File: src/rtl/csa_mult_sequencer.sv
// Iterative unsigned multiplier: one 3:2 carry-save row per cycle, then one carry-propagate resolve.
// Optional macro CSA_MULT_EARLY_TERM_EN ends accumulation once the remaining multiplier bits are zero.
module csa_mult_sequencer #(
    parameter int WIDTH = 32
) (
    input  logic                 clk,
    input  logic                 rst_n,
    input  logic                 start_valid,
    output logic                 start_ready,
    input  logic [WIDTH-1:0]     op_a,
    input  logic [WIDTH-1:0]     op_b,
    input  logic                 abort,
    output logic                 busy,
    output logic                 res_valid,
    input  logic                 res_ready,
    output logic [2*WIDTH-1:0]   result,
    output logic [1:0]           dbg_state
);
    // Handshakes: a transfer happens on the rising edge where valid && ready;
    // valid never depends on ready, and a raised res_valid holds until taken or aborted.

    localparam int PW = 2 * WIDTH;
    localparam int CW = $clog2(WIDTH) + 1;

    typedef enum logic [1:0] {IDLE, ACCUM, RESOLVE, DONE} state_t;

    state_t          state_q;
    logic [PW-1:0]   a_q;
    logic [WIDTH-1:0] b_q;
    logic [PW-1:0]   sum_q;
    logic [PW-1:0]   carry_q;  // holds carry already shifted left by one
    logic [CW-1:0]   count_q;
    logic [PW-1:0]   result_q;
    logic            res_valid_q;

    logic [PW-1:0]   pp_d;
    logic [PW-1:0]   sum_d;
    logic [PW-1:0]   carry_d;
    logic [PW-2:0]   maj_lo;
    logic            accum_last;
    logic            accept;

    always_comb begin
        pp_d    = b_q[0] ? (a_q << count_q) : '0;
        sum_d   = sum_q ^ carry_q ^ pp_d;
        maj_lo  = (sum_q[PW-2:0] & carry_q[PW-2:0])
                | (sum_q[PW-2:0] & pp_d[PW-2:0])
                | (carry_q[PW-2:0] & pp_d[PW-2:0]);
        carry_d = {maj_lo, 1'b0};
`ifdef CSA_MULT_EARLY_TERM_EN
        accum_last = (count_q == CW'(WIDTH - 1)) || (b_q[WIDTH-1:1] == '0);
`else
        accum_last = (count_q == CW'(WIDTH - 1));
`endif
    end

    assign start_ready = (state_q == IDLE) && !abort;
    assign accept      = start_valid && start_ready;
    assign busy        = (state_q != IDLE);
    assign res_valid   = res_valid_q;
    assign result      = result_q;
    assign dbg_state   = state_q;

    always_ff @(posedge clk or negedge rst_n) begin
        if (!rst_n) begin
            state_q     <= IDLE;
            a_q         <= '0;
            b_q         <= '0;
            sum_q       <= '0;
            carry_q     <= '0;
            count_q     <= '0;
            result_q    <= '0;
            res_valid_q <= 1'b0;
        end else if (abort) begin
            state_q     <= IDLE;
            res_valid_q <= 1'b0;
        end else begin
            case (state_q)
                IDLE: begin
                    if (accept) begin
                        a_q     <= PW'(op_a);
                        b_q     <= op_b;
                        sum_q   <= '0;
                        carry_q <= '0;
                        count_q <= '0;
`ifdef CSA_MULT_EARLY_TERM_EN
                        state_q <= (op_b == '0) ? RESOLVE : ACCUM;
`else
                        state_q <= ACCUM;
`endif
                    end
                end
                ACCUM: begin
                    sum_q   <= sum_d;
                    carry_q <= carry_d;
                    b_q     <= b_q >> 1;
                    count_q <= count_q + CW'(1);
                    if (accum_last) begin
                        state_q <= RESOLVE;
                    end
                end
                RESOLVE: begin
                    result_q    <= sum_q + carry_q;
                    res_valid_q <= 1'b1;
                    state_q     <= DONE;
                end
                DONE: begin
                    if (res_ready) begin
                        res_valid_q <= 1'b0;
                        state_q     <= IDLE;
                    end
                end
                default: state_q <= IDLE;
            endcase
        end
    end
endmodule

File: config.mk
export PLATFORM = ihp-sg13g2
export DESIGN_NAME = csa_mult_sequencer
export DESIGN_NICKNAME = d
export VERILOG_FILES = /design/src/rtl/csa_mult_sequencer.sv
export SDC_FILE = /design/constraint.sdc
export NUM_CORES = 1
export LEC_CHECK = 0
export BUFFER_PORTS_ARGS = -buffer_cell sg13g2_buf_2
export CORE_MARGIN = 25
export CORE_UTILIZATION = 45
export CTS_CLUSTER_SIZE = 5
export DETAILED_ROUTE_END_ITERATION = 16
export PLACE_DENSITY_LB_ADDON = 0.1
export SLEW_MARGIN = 20
export SYNTH_ARGS = -nofsm -noshare
export SYNTH_HDL_FRONTEND = slang
export SYNTH_SLANG_ARGS = --single-unit
File: constraint.sdc
create_clock -name clk -period 2.8 [get_ports clk]
set_clock_uncertainty 0.2 [all_clocks]
set_input_delay 0.56 -clock clk [delete_from_list [all_inputs] [get_ports clk]]
set_output_delay 0.56 -clock clk [all_outputs]
set_load 0.01 [all_outputs]
# ---- Yosys cells after proc, flatten, opt, wreduce, memory -nomap -nowiden
# Cells that the tools add are included.
dict set report classes {
  shifts 1
  n_eq_ne 8
  mux 16
  bitwise_logic 8
  reduce_logical 12
  n_addsub 2
}
# operator count
set op_table {}
lappend op_table {{$pmux W64 S2} 2}
lappend op_table {{$and A63 B63 Y63} 3}
lappend op_table {{$mux W64} 2}
lappend op_table {{$xor A64 B64 Y64} 2}
lappend op_table {{$or A63 B63 Y63} 2}
lappend op_table {{$add A64 B64 Y64} 1}
lappend op_table {{$pmux W32 S2} 1}
lappend op_table {{$shl A32 B6 Y64} 1}
lappend op_table {{$mux W32} 1}
lappend op_table {{$pmux W6 S2} 1}
lappend op_table {{$ne A3 B3 Y1 const B} 3}
lappend op_table {{$reduce_and A3 Y1} 3}
lappend op_table {{$mux W2} 4}
lappend op_table {{$pmux W2 S4} 1}
lappend op_table {{$add A6 B1 Y6 const B} 1}
lappend op_table {{$eq A6 B5 Y1 const B} 1}
lappend op_table {{$mux W6} 1}
lappend op_table {{$eq A2 B2 Y1 const B} 2}
lappend op_table {{$reduce_and A2 Y1} 2}
lappend op_table {{$reduce_bool A2 Y1} 2}
lappend op_table {{$reduce_bool A3 Y1} 1}
lappend op_table {{$eq A2 B1 Y1 const B} 1}
lappend op_table {{$logic_and A1 B1 Y1} 2}
lappend op_table {{$logic_not A2 Y1} 1}
lappend op_table {{5 further kinds} 6}
dict set report word_totals {
  out_inout_bits 69
  elab_cells 55
  register_bits 265
  in_bits 69
}

# ---- Longest topological paths before layout
dict set report depth {
  depth_word 6
  ltp_mapped 20
  ltp_nobuf 15
}

# ---- Worst setup path before layout
# OpenSTA, ideal clock, no wires.
dict set report synth_path {
  path_kind {register -> register}
  from {reg carry_q[12]}
  to {reg result_q[63], in the netlist result[63]}
  required_time_ps 2472
  slack_ps 416
  path_stages_with_launch 20
  period_less_slack_ps 2384
  arrival_ps 2056
  path_buffers 4
  setup_ps 128
  path_cell_list {dfrbpq_1 -> buf_8 -> xor2_1 -> nand4_1 -> buf_4 -> nand3b_1 -> a21oi_1 -> o21ai_1 -> nand4_1 -> buf_4 -> a22oi_1 -> a221oi_1 -> buf_4 -> and4_2 -> o21ai_1 -> nor2b_1 -> a21o_2 -> o21ai_1 -> xnor2_1 -> o21ai_1}
}
dict set report synth_between {
  elab_chain_len 1
}
# item line_no
set synth_lines {}
lappend synth_lines {{start, declared} 31} ;# logic [PW-1:0] carry_q;
lappend synth_lines {{start signal, assigned} 95} ;# carry_q <= carry_d;
lappend synth_lines {{$add A64 B64 Y64} 103} ;# result_q <= sum_q + carry_q;
lappend synth_lines {{end signal, assigned} 103}
lappend synth_lines {{end, declared} 33} ;# logic [PW-1:0] result_q;
# Every way passes these cells.
# A chain may end at the register's enable or synchronous reset.

# ---- Worst setup path after layout
dict set report layout_path {
  from {reg carry_q[23]}
  to {reg result_q[56], in the netlist result[56]}
}
# Same word-level chain as after synthesis.

==> results.md <==
* Status: finished, final reports clean
* Final Instance Count excl. Fillers at 2596
* Fillers at 4270
* Nets at 2663
* Period minus WS final at 2.632 ns
* Die Width at 323.3 um
* First-pass GRT wire length at 113300 um
* Drt first pass iters at 5
* Crit path arrival time at 2.64 ns
* Hold_ws at 0.07858 ns
* Fraction of the cycle the final worst path needs at 93.99%
* Max_slew headroom at 72.13%
* Hold-fix buffers, CTS at 0
* PwrDens at 308.7 nW/um2
* Final Wtd Congestion at 0.5242
* Max-fanout violation count at 0
* Synth warnings at 1
* Predominant post-synthesis flop cell: dfrbpq_1
* Clk root buf: buf_8
* Fmax at 0.3800 GHz
* CTS tree: built
* ANT nets after route at 0
* Number of CTS-inserted buffers at 62
* Max-slew violation count at 0
* Final WS setup at 0.1683 ns
* Vias at 16477
* Clock transition at path regs at 0.02 ns
* Die area at 104500 um2
* Total track usage at 9.115%
* Distinct cells, synth at 38
* Critical path launch point type: flop
* Dominant cell type by area after synthesis: dfrbpq_1
* Max cap viols at 0
* Initial antenna violation count at 0
* Synthesized Nets at 2406
* Top-count cell post-synth: o21ai_1
* Final HPWL from detailed placement at 59120 um
* N_taps at 0
* Synthesized cell area at 33620 um2
* Peak supply drop at 13.04 mV
* Port bufs at 137
* FF+latch area at 12950 um2
* WL final at 73880 um
* Setup CP Type: flop to flop
* Commonest cells post-synth: 361 x o21ai_1, 337 x nand2_1, 264 x dfrbpq_1
* Clock sinks at 264
* Min-delay worst type: flop to flop
* Post-synthesis register bit count at 264
* Area Growth Syn to Fin at 12.41%
* Worst-margin pin slew at 0.6989 ns
* Synth top area share at 38.47%
* Vias in the first global route at 16700
* Layout cell share with drive strength beyond 1 at 10.40%
* Register area share after synthesis at 38.47%
* Via density at 6.347
* Clock Tree Buf Depth at 3
* Inserted Diodes at 0
* Core Box Area at 73170 um2
* Initial Utilization at 45.95%
* GR Overflow Total at 0
* Worst Path Required at 2.81 ns
* Pleak at 2417 nW
* Clock Latency Late Sink at 0.35 ns
* CP Max Fanout at 6
* Largest net degree at the start of global routing at 9
* Setup violations, final at 0
* Main area contributors after synthesis: dfrbpq_1 38%, o21ai_1 9.7%, mux2_1 9.0%
* Final hold violations at 0
* Top Ports at 138
* Die Y at 323.3 um
* H-tree depth at 3
* RSZ-0062 raised after global routing: true
* Core Rows at 71
* # DRC at 0
* Worst setup EP type: flop
* Drt initial violations at 895
* Placement Setup Slack at -0.007247 ns
* Average size of a mapped cell at 14.39 um2
* Synthesized instance count at 2337
* Multi-input combinational cell area at 17650 um2
* Avg WL per Cell at 28.46 um
* Placed Cells at 2518
metrics by stage:
| stage | util [%] | total power (W) | instance area (um2) | setup TNS (ns) |
|---|---|---|---|---|
| 2_1_floorplan | - | 0.006717 | 33620 | 0 |
| 3_3_place_gp | 47.69 | 0.007161 | 34890 | 0 |
| 4_1_cts | 51.49 | 0.01169 | 37680 | 0 |
| 3_5_place_dp | 47.69 | 0.007189 | 34890 | -0.007247 |
| 5_1_grt | 51.65 | 0.01204 | 37790 | -0.02313 |
| 6_report | 51.65 | 0.01166 | 37790 | 0 |
cell usage in the layout (no fill, tap or decap), drive strengths merged:
cell / count
xnor2: 124
buf: 521
or2: 14
a221oi: 23
and3: 11
o21ai: 361
nor2: 117
and4: 5
a21oi: 132
nand2b: 20
mux2: 166
or3: 13
nor3: 28
nor4: 5
xor2: 64
or4: 2
a22oi: 94
a21o: 33
and2: 69
nand2: 337
nand4: 5
inv: 129
nand3: 26
dfrbpq: 264
nor2b: 27
nand3b: 6
worst max-delay path: stages, from the launching register on:
cell and delay, ns:
dfrbpq_1 0.23, xor2_1 0.14, and3_1 0.15, and2_2 0.12, nand3b_1 0.14, buf_1 0.12
nor3_1 0.13, nand2_1 0.10, o21ai_1 0.13, buf_2 0.13, o21ai_1 0.07, a21o_1 0.12
a21o_1 0.15, a221oi_1 0.14, o21ai_1 0.13, a21oi_1 0.11, xnor2_1 0.11, o21ai_1 0.06
power breakdown:
| group | total, W | switching [W] | internal (W) |
|---|---|---|---|
| clock | 0.00449 | 0.00137 | 0.00311 |
| sequential | 0.00557 | 0.000145 | 0.00542 |
| combinational | 0.00161 | 0.000919 | 0.000689 |
state kept, by name (all words and copies together), names as in the netlist:
signal / count
b_q: 32
sum_q: 64
result: 64
carry_q: 63
count_q: 6
res_valid: 1
a_q: 32
dbg_state: 2
final timing paths:
check | startpoint | endpoint | slack [ns] | cells past startpoint
worst max-delay path | carry_q[23] | result[56] | 0.17 | 17
worst min-delay path | result[21] | result[21] | 0.08 | 2
worst max register to register | carry_q[23] | result[56] | 0.17 | 17
worst min register to register | result[21] | result[21] | 0.08 | 2
max in group asynchronous | rst_n | result[21] | 1.41 | 4
min in group asynchronous | rst_n | carry_q[46] | 0.39 | 2
cell families (layout without fill, tap and decap cells):
| group | Yosys count | after routing | share of synthesized area (%) |
|---|---|---|---|
| AO/OA/AOI/OAI | 643 | 643 | 18.66 |
| AND/OR/NAND/NOR | 685 | 685 | 16.71 |
| XOR/XNOR | 188 | 188 | 8.118 |
| flip-flops | 264 | 264 | 38.47 |
| multiplexers | 166 | 166 | 8.960 |
| buffers and inverters | 391 | 650 | 9.079 |
metal layers:
metal   global-route usage, %  share of wire (%)  wire length [um]
Metal3                  15.50                 47             34720
Metal2                  21.52                 50             37170
Metal4                      0                2.7              1992
Metal5                      0                  0                 0
what timing repair did:
item / 4_1_cts / 5_1_grt
gates resized for setup: 0 / 11
pin swaps: 1 / 20
endpoints found under the setup margin: 1 / 11
gates cloned: 0 / 0
setup buffers: 1 / 11
hold endpoints to repair: 0 / 0
area by class of cell:
class	count	area share [%]
sequential	264	34.26
inverter	128	1.844
timing repair buffer	456	9.891
clock inverter	1	0.01440
multi-input combinational	1682	46.71
clock buffer	65	7.283
Power figures use the tool's default switching activity.
